`src/rtl/disp_hole_filler_if.sv`:
```
// disp_hole_filler_if: pixel stream in, filtered stream out, with valid/ready on both sides.
interface disp_hole_filler_if #(
    parameter int disp_bits = 5
);
    logic [disp_bits+7:0] disp_conf_in;
    logic                 in_valid;
    logic                 in_ready;
    logic [7:0]           conf_thresh;
    logic [disp_bits-1:0] disp_out;
    logic                 filled_out;
    logic                 sof_out;
    logic                 eol_out;
    logic                 out_valid;
    logic                 out_ready;

    modport slave (
        input  disp_conf_in, in_valid, conf_thresh, out_ready,
        output in_ready, disp_out, filled_out, sof_out, eol_out, out_valid
    );

    modport master (
        output disp_conf_in, in_valid, conf_thresh, out_ready,
        input  in_ready, disp_out, filled_out, sof_out, eol_out, out_valid
    );
endinterface

```
`src/rtl/disp_hole_filler.sv`:
```
// disp_hole_filler: confidence threshold, left-to-right hole fill and frame markers, one register stage.
// Define DISP_HOLE_FILL_EN to build the hold/fill logic; otherwise low-confidence pixels output 0.
module disp_hole_filler #(
    parameter int disp_bits        = 5,
    parameter int dec_frame_width  = 240,
    parameter int dec_frame_height = 135,
    parameter int max_hold         = 8
) (
    input logic clk,
    input logic reset,
    disp_hole_filler_if.slave s
);
    localparam int cw = $clog2(dec_frame_width);
    localparam int rw = $clog2(dec_frame_height);

    logic [cw-1:0]        col_q, col_d;
    logic [rw-1:0]        row_q, row_d;
    logic [7:0]           thresh_q, thresh_d, thr, conf;
    logic [disp_bits-1:0] disp, disp_q, disp_d, px_disp;
    logic valid_q, valid_d, filled_q, filled_d, sof_q, sof_d, eol_q, eol_d;
    logic acc, first, col_last, row_last, good, px_fill;

    assign conf       = s.disp_conf_in[7:0];
    assign disp       = s.disp_conf_in[disp_bits+7:8];
    assign s.in_ready = !valid_q || s.out_ready;
    assign acc        = s.in_valid && s.in_ready;
    assign s.out_valid  = valid_q;
    assign s.disp_out   = disp_q;
    assign s.filled_out = filled_q;
    assign s.sof_out    = sof_q;
    assign s.eol_out    = eol_q;

    always_comb begin
        first    = col_q == '0 && row_q == '0;
        thr      = first ? s.conf_thresh : thresh_q;
        good     = conf >= thr;
        col_last = col_q == cw'(dec_frame_width - 1);
        row_last = row_q == rw'(dec_frame_height - 1);
        col_d    = acc ? (col_last ? '0 : col_q + cw'(1)) : col_q;
        row_d    = acc && col_last ? (row_last ? '0 : row_q + rw'(1)) : row_q;
        thresh_d = acc && first ? s.conf_thresh : thresh_q;
        valid_d  = acc ? 1'b1 : (s.out_ready ? 1'b0 : valid_q);
        disp_d   = acc ? px_disp : disp_q;
        filled_d = acc ? px_fill : filled_q;
        sof_d    = acc ? first : sof_q;
        eol_d    = acc ? col_last : eol_q;
    end

    always_ff @(posedge clk or posedge reset) begin
        if (reset) begin
            col_q    <= '0;
            row_q    <= '0;
            thresh_q <= '0;
            valid_q  <= 1'b0;
            disp_q   <= '0;
            filled_q <= 1'b0;
            sof_q    <= 1'b0;
            eol_q    <= 1'b0;
        end else begin
            col_q    <= col_d;
            row_q    <= row_d;
            thresh_q <= thresh_d;
            valid_q  <= valid_d;
            disp_q   <= disp_d;
            filled_q <= filled_d;
            sof_q    <= sof_d;
            eol_q    <= eol_d;
        end
    end

`ifdef DISP_HOLE_FILL_EN
    localparam int hw = max_hold > 0 ? $clog2(max_hold + 1) : 1;

    logic [disp_bits-1:0] last_good_q, last_good_d;
    logic [hw-1:0]        hold_cnt_q, hold_cnt_d;
    logic                 hold_valid_q, hold_valid_d, fill;

    // A hold never crosses a row boundary: column 0 ignores any held value.
    always_comb begin
        fill         = !good && hold_valid_q && col_q != '0 && hold_cnt_q < hw'(max_hold);
        px_disp      = good ? disp : (fill ? last_good_q : '0);
        px_fill      = fill;
        last_good_d  = acc && good ? disp : last_good_q;
        hold_valid_d = acc ? (good || fill) : hold_valid_q;
        hold_cnt_d   = !acc ? hold_cnt_q : (good ? '0 : (fill ? hold_cnt_q + hw'(1) : hold_cnt_q));
    end

    always_ff @(posedge clk or posedge reset) begin
        if (reset) begin
            last_good_q  <= '0;
            hold_valid_q <= 1'b0;
            hold_cnt_q   <= '0;
        end else begin
            last_good_q  <= last_good_d;
            hold_valid_q <= hold_valid_d;
            hold_cnt_q   <= hold_cnt_d;
        end
    end
`else
    assign px_disp = good ? disp : '0;
    assign px_fill = 1'b0;
`endif
endmodule

```
`src/flat_wrapper.sv`:
```
// flat-port wrapper written by rule: the top's interface ports become plain ports
module disp_hole_filler_flat 
#(
    parameter int disp_bits        = 5,
    parameter int dec_frame_width  = 240,
    parameter int dec_frame_height = 135,
    parameter int max_hold         = 8
)
  (clk, reset, s_disp_conf_in, s_in_valid, s_conf_thresh, s_out_ready, s_in_ready, s_disp_out, s_filled_out, s_sof_out, s_eol_out, s_out_valid);
  disp_hole_filler_if #(.disp_bits(disp_bits)) s_i ();
  input logic clk;
  input logic reset;
  input wire logic [$bits(s_i.disp_conf_in)-1:0] s_disp_conf_in;
  input wire logic [$bits(s_i.in_valid)-1:0] s_in_valid;
  input wire logic [$bits(s_i.conf_thresh)-1:0] s_conf_thresh;
  input wire logic [$bits(s_i.out_ready)-1:0] s_out_ready;
  output wire logic [$bits(s_i.in_ready)-1:0] s_in_ready;
  output wire logic [$bits(s_i.disp_out)-1:0] s_disp_out;
  output wire logic [$bits(s_i.filled_out)-1:0] s_filled_out;
  output wire logic [$bits(s_i.sof_out)-1:0] s_sof_out;
  output wire logic [$bits(s_i.eol_out)-1:0] s_eol_out;
  output wire logic [$bits(s_i.out_valid)-1:0] s_out_valid;
  assign s_i.disp_conf_in = s_disp_conf_in;
  assign s_i.in_valid = s_in_valid;
  assign s_i.conf_thresh = s_conf_thresh;
  assign s_i.out_ready = s_out_ready;
  assign s_in_ready = s_i.in_ready;
  assign s_disp_out = s_i.disp_out;
  assign s_filled_out = s_i.filled_out;
  assign s_sof_out = s_i.sof_out;
  assign s_eol_out = s_i.eol_out;
  assign s_out_valid = s_i.out_valid;
  disp_hole_filler #(.disp_bits(disp_bits), .dec_frame_width(dec_frame_width), .dec_frame_height(dec_frame_height), .max_hold(max_hold)) u_core (.clk(clk), .reset(reset), .s(s_i));
endmodule
```
`config.mk`:
```
export PLATFORM = asap7
export DESIGN_NAME = disp_hole_filler_flat
export DESIGN_NICKNAME = d
export VERILOG_FILES = /design/src/rtl/disp_hole_filler_if.sv /design/src/rtl/disp_hole_filler.sv /design/src/flat_wrapper.sv
export SDC_FILE = /design/constraint.sdc
export NUM_CORES = 1
export LEC_CHECK = 0
export ABC_AREA = 1
export ABC_CLOCK_PERIOD_IN_PS = 320
export BUFFER_PORTS_ARGS = -buffer_cell BUFx2_ASAP7_75t_R
export CAP_MARGIN = 20
export CORE_ASPECT_RATIO = 2
export CORE_UTILIZATION = 53
export CORNER = BC
export DETAILED_ROUTE_END_ITERATION = 7
export HOLD_SLACK_MARGIN = 2.0
export PLACE_DENSITY = 0.76
export SLEW_MARGIN = 20
export SYNTH_ARGS = -nofsm -noshare
export SYNTH_HDL_FRONTEND = slang
export SYNTH_SLANG_ARGS = --single-unit
export TNS_END_PERCENT = 1
```
`constraint.sdc`:
```
# times in ps, capacitances in fF
create_clock -name clk -period 320 [get_ports clk]
set_clock_uncertainty 20 [all_clocks]
set_input_delay 32 -clock clk [delete_from_list [all_inputs] [get_ports clk]]
set_output_delay 32 -clock clk [all_outputs]
set_load 1 [all_outputs]
```
# Word level (Yosys, flattened, before mapping)
# Cells that the tools add are included.
# classes
n_reduce_logical	9
n_mux	6
n_addsub	2
magnitude_cmp	1
eq_ne	2
# op_table
op	n
8-bit two-way mux	3
8-bit by 1-bit adder with 8-bit output (second input constant)	2
8-bit == test (second input constant)	2
8-bit zero test	2
8-bit >= comparator	1
5-bit two-way mux	1
1-bit logical AND	4
1-bit two-way mux	2
2-bit nonzero test	1
1-bit zero test	1
1-bit logical OR	1
# totals
register_bits	32
inputBits	25

# Longest topological paths before layout
# Gate-level depths: netlist of run 1.
# depth
ltp_word	5
ltp_mapped	11

# Least setup slack after synthesis of run 1
# No wires, ideal clock.
# synth_path
kind	reg-to-reg
startpoint	register u_core.row_q[1]
endpoint	register u_core.disp_q[0] (netlist: u_core.s.disp_out[0])
arrival_time_ps	214.1
t_required_ps	284.8
period_less_slack_ps	249.3
path_buffers	0
stages_incl_launch_ff	12
slack_ps	70.7
path_cell_list	DFFASRHQNx1 -> NAND2x2 -> NOR2x2 -> NAND2x2 -> NOR2x2 -> NAND2x2 -> NAND2x1 -> XOR2x2 -> NAND2x1 -> NOR2x1 -> AOI21x1 -> OAI21x1
# synth_via
elab_chain_len	5
# synth_rtl
element	line_no	source
start, declared	disp_hole_filler.sv:17	logic [rw-1:0] row_q, row_d;
start signal, assigned	disp_hole_filler.sv:61	row_q <= row_d;
8-bit zero test	disp_hole_filler.sv:34	first = col_q == '0 && row_q == '0;
1-bit logical AND	disp_hole_filler.sv:34	
8-bit two-way mux	disp_hole_filler.sv:35	thr = first ? s.conf_thresh : thresh_q;
8-bit >= comparator	disp_hole_filler.sv:36	good = conf >= thr;
5-bit two-way mux	disp_hole_filler.sv:100	assign px_disp = good ? disp : '0;
end signal, assigned	disp_hole_filler.sv:64	disp_q <= disp_d;
end, declared	disp_hole_filler.sv:19	logic [disp_bits-1:0] disp, disp_q, disp_d, px_disp;
# No other way between the ends.
# A chain may end at the register's enable or synchronous reset.

# Final worst setup path of run 1
# layout_path
startpoint	register u_core.row_q[1]
endpoint	register u_core.disp_q[3] (netlist: u_core.s.disp_out[3])
# The elaborated chain is that of the path after synthesis.

==> results of run 1 <==
area by class of cell:
| type | instances | area share, % |
|---|---|---|
| clock buffers | 7 | 2.00 |
| flip-flops and latches | 32 | 29.6 |
| well taps | 80 | 5.70 |
| repair buffers | 64 | 11.4 |
| multi-input cells | 162 | 42.7 |
| tie cells | 33 | 3.53 |
| inverters | 47 | 5.06 |
worst min-delay path, stage by stage:
cell and delay [ps]:
BUFx2 11, BUFx2 13, BUFx2 13, AO21x1 14
registers in the layout, indices dropped and copies added (netlist names):
| register | flops |
|---|---|
| u_core.s.sof_out | 1 |
| u_core.row_q | 8 |
| u_core.s.out_valid | 1 |
| u_core.col_q | 8 |
| u_core.thresh_q | 8 |
| u_core.s.eol_out | 1 |
| u_core.s.disp_out | 5 |
Yosys cell counts (all sizes together):
cell type  number
NAND2          31
TIEHI           1
BUF             3
NOR2           24
OR5             3
AOI21          11
TIELO           1
XOR2            7
NOR3            9
INV            47
AO21           23
AND2            7
OAI21          21
AOI22           1
OA21            7
AND4            2
AND5            1
AND3           13
DFFASRHQN      32
OR2             1
OR4             1
cell families after synthesis:
kind of cell,after synthesis
other,2
flip-flops,32
AO/OA/AOI/OAI,63
XOR/XNOR,7
buffers and inverters,50
AND/OR/NAND/NOR,92
power breakdown:
part	switching (uW)	internal, uW
combinational	79.7	63.4
sequential	27.6	144
clock	48.8	62.3
per-layer routing:
| layer | wire, um | up-vias | share of wire, % | track usage, % |
|---|---|---|---|---|
| M1 | - | 953 | - | - |
| M2 | 191 | 1257 | 30 | 14.5 |
| M3 | 381 | 87 | 61 | 21.2 |
| M4 | 29 | 28 | 4.6 | 2.25 |
| M5 | 25 | 0 | 4.0 | 3.48 |
| M6 | 0 | 0 | 0 | 0 |
| M7 | 0 | - | 0 | 0 |
worst min path at each step:
stage / end / start / slack [ps]
after floorplan: u_core.s.out_valid$_DFFE_PP0P_ / s_in_valid / 13
after global placement: u_core.s.disp_out[3]$_DFFE_PP0P_ / u_core.s.disp_out[3]$_DFFE_PP0P_ / 27
after detailed placement: u_core.s.disp_out[3]$_DFFE_PP0P_ / u_core.s.disp_out[3]$_DFFE_PP0P_ / 27
after CTS: u_core.thresh_q[1]$_DFFE_PP0P_ / s_conf_thresh[1] / 8
after global routing: u_core.thresh_q[1]$_DFFE_PP0P_ / s_conf_thresh[1] / 7
final: u_core.thresh_q[4]$_DFFE_PP0P_ / s_conf_thresh[4] / 9
stage by stage:
| stage | utilization, % | setup WS, ps | power, uW |
|---|---|---|---|
| global route | 69.5 | 26.9 | 440 |
| floorplan | - | 70.7 | 282 |
| CTS | 69.5 | 38.7 | 428 |
| finish | 69.5 | 33.5 | 426 |
| global placement | 64.3 | 56.8 | 306 |
| detailed placement | 64.3 | 56.2 | 307 |
==> metrics.md, run 1 <==
| Metric | Value |
|---|---|
| Status | completed |
| Slew Viols, Final | 0 |
| Worst hold path type | in2reg |
| Crit path launch | u_core.row_q[1]$_DFFE_PP0P_ |
| PostCTS Resize Cnt | 0 |
| Core area | ~60 um2 |
| Delay-heaviest family, CP | simple AND/OR/NAND/NOR gates |
| Worst reg2reg startpoint | u_core.row_q[1]$_DFFE_PP0P_ |
| GP Congestion | approximately 0.51 |
| Via count | 2325 |
| Adder-cell share of the synthesized area | 0% |
| Multi-input gate area | around 17 um2 |
| Synth area leaders | DFFASRHQNx1 (38%), OAI21x1 (7.7%), AO21x1 (6.3%) |
| Post-CTS Hold Fix Bufs | 31 |
| Max-capacitance violation count | 0 |
| CP max stage delay | just over 60 ps |
| Final nets | 370 |
| R2R depth | 11 |
| Total track usage | between 8 and 9% |
| Tcrit/Tclk final | between 80% and 90% |
| Synth Warn # | 1 |
| Post-Route WL | 628 um |
| Die Wd | approximately 7.5 um |
| Power Dens Cells | 10400 mW/mm2 |
| Grt ovf | 0 |
| Post-Layout Cell Count | 425 |
| Sequential-to-total area share from yosys stat | 37.9% |
| Leak | 0.0205 uW |
| Largest family of logic cells by synthesized area | simple AND/OR/NAND/NOR gates |
| Netlist cell types | 24 |
| # fillers | 317 |
| Cell Rows | 40 |
| RSZ-0062 raised after global routing | no |
| Critical path depth in cells | 11 |
| Crit path max fanout | 8 |
| Vias in the first global route | 2360 |
| Num CTS Buffers | 5 |
| Commonest non-fill, non-tap cell in the layout | BUFx2 |
| Final Hold Viols | 0 |
| Area share of the largest cell type after synthesis | between 30% and 40% |
| Achievable Freq | between 3 and 4 GHz |
| Largest net degree at the start of global routing | 33 |
| Placed Area | 37.8 um2 |
| DR vias/cell | 5.47 |
| Post-CTS Setup Inserts | 0 |
| Critical Path RT | between 300 and 400 ps |
| CTS tree | built |
| Dpl hpwl | 497 um |
| Post-Syn Area | 32.0 um2 |
| CTS H-Tree Depth | 2 |
| Peak supply drop | 5.60 mV |
| Die area | 97.3 um2 |
| Drc violations | 0 |
| Crit path top cell by count | OAI21x1 |
| Slowest cell on crit path | DFFASRHQNx1 |
| N_diodes | 0 |
| Simple-Gate Fraction of Synth Area | 30.5% |
| # port buffers | 33 |
| Mapped Cells | approximately 250 |
| Most frequent cells in the layout | BUFx2 (65), INVx1 (46), DFFASRHQNx1 (32), TIEHIx1 (32), AO21x1 (23) |
| XOR/XNOR share of the synthesized area | 3.51% |
| CP endpoint kind | flip-flop |
| Initial DRC count | 10 |
| Final setup fails | 0 |
| Reg clk slew, reported paths | 16 ps |
| Compound-Gate Fraction of Synth Area | 20.7% |
| FF-to-FF setup slack | 33 ps |
| CTS Buffer Depth | 2 |
| Clk root buf | BUFx4 |
| Slew Limit Headroom | 36.7% |
| Final Cell Area | 40.9 um2 |
| First-pass iteration count of the detailed router | 2 |
| Die height | 13.0 um |
| CP bufs+invs | 1 |
| Startpoint types | flip-flop |
| I/O pin count | 35 |
| Global-route wire length before repair | 1070 um |
| Slew @ Worst Pin | 203 ps |
| Wirelength per Cell | 1.48 um |
| Initial Util | 54.3% |
| Hold path depth | 4 |
| Yosys reg bits | 32 |
| Placed cell count | roughly 390 |
| R2R Path End | u_core.s.disp_out[3]$_DFFE_PP0P_ |
| Period minus WS final | 287 ps |
| Final hold slack | 8.61 ps |
| Final antenna-violating net count | 0 |
| Top cell type by total area after synthesis | DFFASRHQNx1 |
| Sequential cell area | 12.1 um2 |
| Final TNS setup | 0 ps |
| Avg Cell Area, Syn | 0.130 um2 |
| Critical Path AT | 293 ps |
| CTS Sinks | 32 |
| Share of post-route cells with drive strength above 1 | 31.6% |
| Critical path destination | u_core.s.disp_out[3]$_DFFE_PP0P_ |
| Area Overhead vs Synth | 28.0% |
| Critical path cell sequence | NAND2x2 > NOR2x2 > NAND2x2 > NOR2x2 > AND2x2 > OAI21x1 > OAI21x1 > OAI21x1 > AOI21x1 > OAI21x1 > BUFx2 |
| WS Path Type | reg2reg |
| Worst-Skew Late Latency | 41 ps |
No activity file was read; power rests on OpenSTA's default activity.
==> run 2, diff against run 1 <==
ABC_CLOCK_PERIOD_IN_PS = 337   (was 320)
clock period = 337 ps   (was 320 ps; I/O delays follow)
==> run 2 against run 1 <==
Net effect: critical path depth unchanged; global-route usage decreased by 0.098 points; cell count unchanged; clock-buffer cell count unchanged; worst hold slack got worse by 4.9 ps; maximum frequency increased by 0.24%; clock power about the same; register-to-register slack improved by 18 ps; wire length decreased by 0.96%; sequential cell count unchanged; utilization unchanged; critical path type unchanged; setup slack improved by 18 ps.
==> metrics.md, run 2 (synthesis results as in run 1) <==
| Metric | Value |
|---|---|
| Drc violations | 0 |
| CTS tree | built |
| Worst reg2reg startpoint | u_core.row_q[1]$_DFFE_PP0P_ |
| Core area | 58.9 um2 |
| Grt ovf | 0 |
| WS Path Type | reg2reg |
| Final hold slack | around 3.8 ps |
| First-pass iteration count of the detailed router | 2 |
| Final setup fails | 0 |
| CTS Buffer Depth | 2 |
| Switching Power | 153 uW |
| Reg clk slew, reported paths | 16 ps |
| Post-layout util | 69.5% |
| P_int | 258 uW |
| CP endpoint kind | flip-flop |
| Num CTS Buffers | 5 |
| CTS H-Tree Depth | 2 |
| Critical Path RT | 345 ps |
| N_diodes | 0 |
| Most frequent cells in the layout | BUFx2 (64), INVx1 (46), DFFASRHQNx1 (32), TIEHIx1 (32), AO21x1 (23) |
| Crit path max fanout | 8 |
| Area Overhead vs Synth | 28.0% |
| Worst hold path type | in2reg |
| Share of post-route cells with drive strength above 1 | approximately a third |
| Achievable Freq | 3.50 GHz |
| Cell Rows | 40 |
| Post-Route WL | around 620 um |
| Initial Util | 54.3% |
| RSZ-0062 raised after global routing | no |
| GR M2 Demand/Resource | approximately 15% |
| Die area | 97.3 um2 |
| Power Dens Cells | 10000 mW/mm2 |
| Peak supply drop | 4.30 mV |
| Die Wd | between 7 and 8 um |
| # port buffers | 33 |
| Max-capacitance violation count | 0 |
| Final nets | 369 |
| Initial DRC count | 31 |
| M3 Use GR | 19.9% |
| Slew Limit Headroom | between 30% and 40% |
| Commonest non-fill, non-tap cell in the layout | BUFx2 |
| Post-CTS Setup Inserts | 0 |
| Slew @ Worst Pin | 199 ps |
| GP Congestion | approximately 0.5 |
| Leak | 0.0205 uW |
| Period minus WS final | 286 ps |
| Global-route wire length before repair | 1060 um |
| Status | completed |
| Dpl hpwl | 495 um |
| Die height | roughly 13 um |
| I/O pin count | 35 |
| Final antenna-violating net count | 0 |
| Clk root buf | BUFx4 |
| Worst-Skew Late Latency | a little over 40 ps |
| Crit path launch | u_core.row_q[1]$_DFFE_PP0P_ |
| Via count | 2366 |
| Startpoint types | flip-flop |
| Largest net degree at the start of global routing | 33 |
| Biggest regs | u_core.col_q (8), u_core.row_q (8), u_core.thresh_q (8) |
| Final TNS setup | 0 ps |
| Critical Path AT | 293 ps |
| Sw Ratio | 37.2% |
| Wirelength per Cell | between 1 and 1.5 um |
| Slew Viols, Final | 0 |
| Vias in the first global route | ~2300 |
| Tcrit/Tclk final | 84.8% |
| M4 global-route usage | 1.83% |
| Total track usage | 8.54% |
| Seq pwr share | between 30% and 40% |
| Clock share of power | 27.1% |
| DR vias/cell | between 5 and 6 |
| Total power after layout | about 410 uW |
| GR peak layer | M3 |
| Comb pwr share | 33.1% |
| CTS Sinks | 32 |
| Hold wc startpoint | s_out_ready |
| Final Hold Viols | 0 |
[run 2: cell types whose count changed in the layout (fill, tap and decap cells not counted)]
cell	before	now
BUFx2	65	64
INVx3	0	1
[run 2: power by group through the flow]
stage | registers [uW] | logic [uW] | clock network [uW]
2_1_floorplan | 163 | 105 | 0
3_3_place_gp | 166 | 125 | 0
3_5_place_dp | 166 | 126 | 0
4_1_cts | 163 | 136 | 113
5_1_grt | 165 | 142 | 117
6_report | 163 | 136 | 111
[run 2: worst paths after layout]
path,end,slack [ps],cells after the start
setup / recovery,u_core.s.disp_out[3]$_DFFE_PP0P_,51,11
hold / removal,u_core.s.out_valid$_DFFE_PP0P_,4,4
setup reg to reg,u_core.s.disp_out[3]$_DFFE_PP0P_,51,11
hold reg to reg,u_core.s.sof_out$_DFFE_PP0P_,29,2
max in group asynchronous,u_core.row_q[5]$_DFFE_PP0P_,244,2
min in group asynchronous,u_core.col_q[2]$_DFFE_PP0P_,21,2
[run 2: critical path: stages (launching register included)]
cell	delay, ps
DFFASRHQNx1	61
NAND2x2	23
NOR2x2	15
NAND2x2	19
NOR2x2	22
AND2x2	24
OAI21x1	11
OAI21x1	11
OAI21x1	13
AOI21x1	21
OAI21x1	13
BUFx2	16
[run 2: layout make-up]
type	instances	area (um2)
timing repair buffer	63	4.59
sequential	32	12.1
clock inverter	1	0.0729
clock buffer	7	0.816
tap	80	2.33
fill	346	18.0
inverter	47	2.07
tie	33	1.44
multi-input combinational	162	17.5
[run 2: through the flow]
step / worst slack [ps] / instances / cell area, um2
5_1_grt: 40.1 / 425 / 40.9
4_1_cts: 55.2 / 425 / 40.9
3_3_place_gp: 73.8 / 387 / 37.8
6_report: 51.2 / 425 / 40.9
3_5_place_dp: 72.4 / 387 / 37.8
2_1_floorplan: 87.7 / 277 / 33.3
[run 2: repair_timing]
action                    in CTS  in global routing
hold buffers                  30                  0
gates resized for setup        0                  0
hold endpoints to repair      14                  0
[run 2: routing by layer]
| metal | routed length (um) | vias up |
|---|---|---|
| M1 | - | 952 |
| M2 | 182 | 1256 |
| M3 | 368 | 125 |
| M4 | 39 | 33 |
| M5 | 33 | 0 |
| M6 | 0 | 0 |
| M7 | 0 | - |
==> run 3, diff against run 2 <==
ABC_CLOCK_PERIOD_IN_PS = 270   (was 337)
clock period = 270 ps   (was 337 ps; I/O delays follow)
==> run 3 against run 2 <==
Net effect: die area is the same; sequential share of layout area shrank 0.84 points; utilization grew 2.0 points; combinational power grew 29%; first-iteration DRC count grew 48%; critical path depth is the same; setup slack lost 39 ps; maximum frequency grew 11%; largest cell class unchanged.
==> metrics.md, run 3 (synthesis results as in run 1) <==
| Metric | Value |
|---|---|
| Post-Layout Cell Count | 439 |
| Die Wd | 7.49 um |
| Critical path cell sequence | NAND2x2 > NOR2x2 > NAND2x2 > NOR2x2 > NAND2x2 > NAND2x1 > XOR2x2 > NAND2x1 > NOR2x1 > AOI21x1 > OAI21x1 |
| N_diodes | 0 |
| Total power after layout | approximately 510 uW |
| Post-layout util | 71.5% |
| CTS Buffer Depth | 2 |
| Dpl hpwl | 492 um |
| Reg clk slew, reported paths | 15 ps |
| Tcrit/Tclk final | 95.5% |
| Num CTS Buffers | 5 |
| Period minus WS final | 258 ps |
| PostCTS Resize Cnt | 0 |
| Achievable Freq | 3.88 GHz |
| CTS tree | built |
| Placed cell count | approximately 400 |
| Crit path max fanout | 7 |
| CP max stage delay | 53 ps |
| Final TNS setup | 0 ps |
| Crit path top cell by count | NAND2x2 |
| First-pass iteration count of the detailed router | 2 |
| GP Congestion | 0.509 |
| Max-capacitance violation count | 0 |
| Vias in the first global route | 2456 |
| Wirelength per Cell | 1.44 um |
| Peak supply drop | 6.80 mV |
| Final Hold Viols | 0 |
| Area Overhead vs Synth | 31.7% |
| Slew Limit Headroom | between 70% and 80% |
| Slew Viols, Final | 0 |
| Startpoint types | flip-flop |
| Biggest regs | u_core.col_q (8), u_core.row_q (8), u_core.thresh_q (8) |
| Final nets | 383 |
| Post-Route WL | 631 um |
| # port buffers | 33 |
| Cell Rows | 40 |
| Initial DRC count | 46 |
| Grt ovf | 0 |
| Commonest non-fill, non-tap cell in the layout | BUFx2 |
| Final hold slack | roughly 3.4 ps |
| Clk root buf | BUFx4 |
| Core area | 58.9 um2 |
| WS Path Type | reg2reg |
| Share of post-route cells with drive strength above 1 | between 30% and 40% |
| CTS H-Tree Depth | 2 |
| Slowest cell on crit path | DFFASRHQNx1 |
| Die height | 13.0 um |
| Total track usage | between 8 and 9% |
| Worst-Skew Late Latency | 41 ps |
| Power Dens Cells | 12200 mW/mm2 |
| Leak | 0.0221 uW |
| Initial Util | a little over half |
| CP endpoint kind | flip-flop |
| Worst hold path type | in2reg |
| Via count | about 2400 |
| Largest net degree at the start of global routing | 33 |
| DR vias/cell | 5.46 |
| Critical Path AT | 265 ps |
| Final setup fails | 0 |
| # fillers | 334 |
| CTS Sinks | 32 |
| Slew @ Worst Pin | 86.1 ps |
| RSZ-0062 raised after global routing | no |
| Drc violations | 0 |
| Final antenna-violating net count | 0 |
| Status | completed |
| Critical Path RT | 277 ps |
| Die area | between 90 and 100 um2 |
| Global-route wire length before repair | 1070 um |
| I/O pin count | 35 |
| Most frequent cells in the layout | BUFx2 (66), INVx1 (46), DFFASRHQNx1 (32), TIEHIx1 (32), AO21x1 (23) |
[run 3: cell types whose count changed in the layout (fill, tap and decap cells not counted)]
cell,previous run,this run
BUFx3,0,12
BUFx2,64,66
[run 3: timing repair]
item / CTS / global route
setup buffers: 0 / 1
hold buffers: 31 / 1
endpoints found under the setup margin: 0 / 5
hold endpoints to repair: 46 / 1
[run 3: final cells by class]
cell class | count | area, um2 | area share, %
multi-input cells | 162 | 17.5 | 41.5
flip-flops and latches | 32 | 12.1 | 28.8
repair buffers | 77 | 5.79 | 13.7
well taps | 80 | 2.33 | 5.54
inverters | 47 | 2.07 | 4.92
tie cells | 33 | 1.44 | 3.43
clock buffers | 7 | 0.816 | 1.94
clock inverters | 1 | 0.0729 | 0.173
[run 3: final timing paths]
path | from | endpoint | slack [ps] | cells past startpoint
max in group asynchronous | reset | u_core.thresh_q[4]$_DFFE_PP0P_ | 194 | 5
worst min-delay path | s_conf_thresh[4] | u_core.thresh_q[4]$_DFFE_PP0P_ | 3 | 4
min in group asynchronous | reset | u_core.s.disp_out[2]$_DFFE_PP0P_ | 10 | 5
worst max register to register | u_core.row_q[3]$_DFFE_PP0P_ | u_core.s.disp_out[1]$_DFFE_PP0P_ | 12 | 11
worst max-delay path | u_core.row_q[3]$_DFFE_PP0P_ | u_core.s.disp_out[1]$_DFFE_PP0P_ | 12 | 11
worst min register to register | u_core.s.disp_out[2]$_DFFE_PP0P_ | u_core.s.disp_out[2]$_DFFE_PP0P_ | 28 | 2
[run 3: metrics by stage]
step | setup slack [ps] | area, um2
after floorplan | 20.7 | 33.3
after global routing | 2.41 | 42.1
after detailed placement | 11.9 | 38.8
after CTS | 9.12 | 42.0
after global placement | 15.0 | 38.8
final | 12.2 | 42.1
[run 3: metal layers]
layer / GRT usage, % / wire length (um) / vias up
M7: 0 / 0 / -
M6: 0 / 0 / 0
M5: 3.78 / 29 / 0
M4: 2.17 / 37 / 31
M3: 21.2 / 381 / 114
M2: 14.5 / 183 / 1272
M1: - / - / 980
[run 3: critical path: cells and delay by family, from the launching register on]
kind                      cells  cell delay, ps
and+or+nand+nor               8             112
DFF                           1              53
AOI/OAI and AO/OA             2              31
xor gates and xnor gates      1              24
[run 3: power by group]
group          leakage [uW]  internal [uW]  total [uW]  switching [uW]
Combinational        0.0177           78.9         176            97.0
Clock              0.000701           75.7         138            62.2
Sequential          0.00364            171         199            29.0
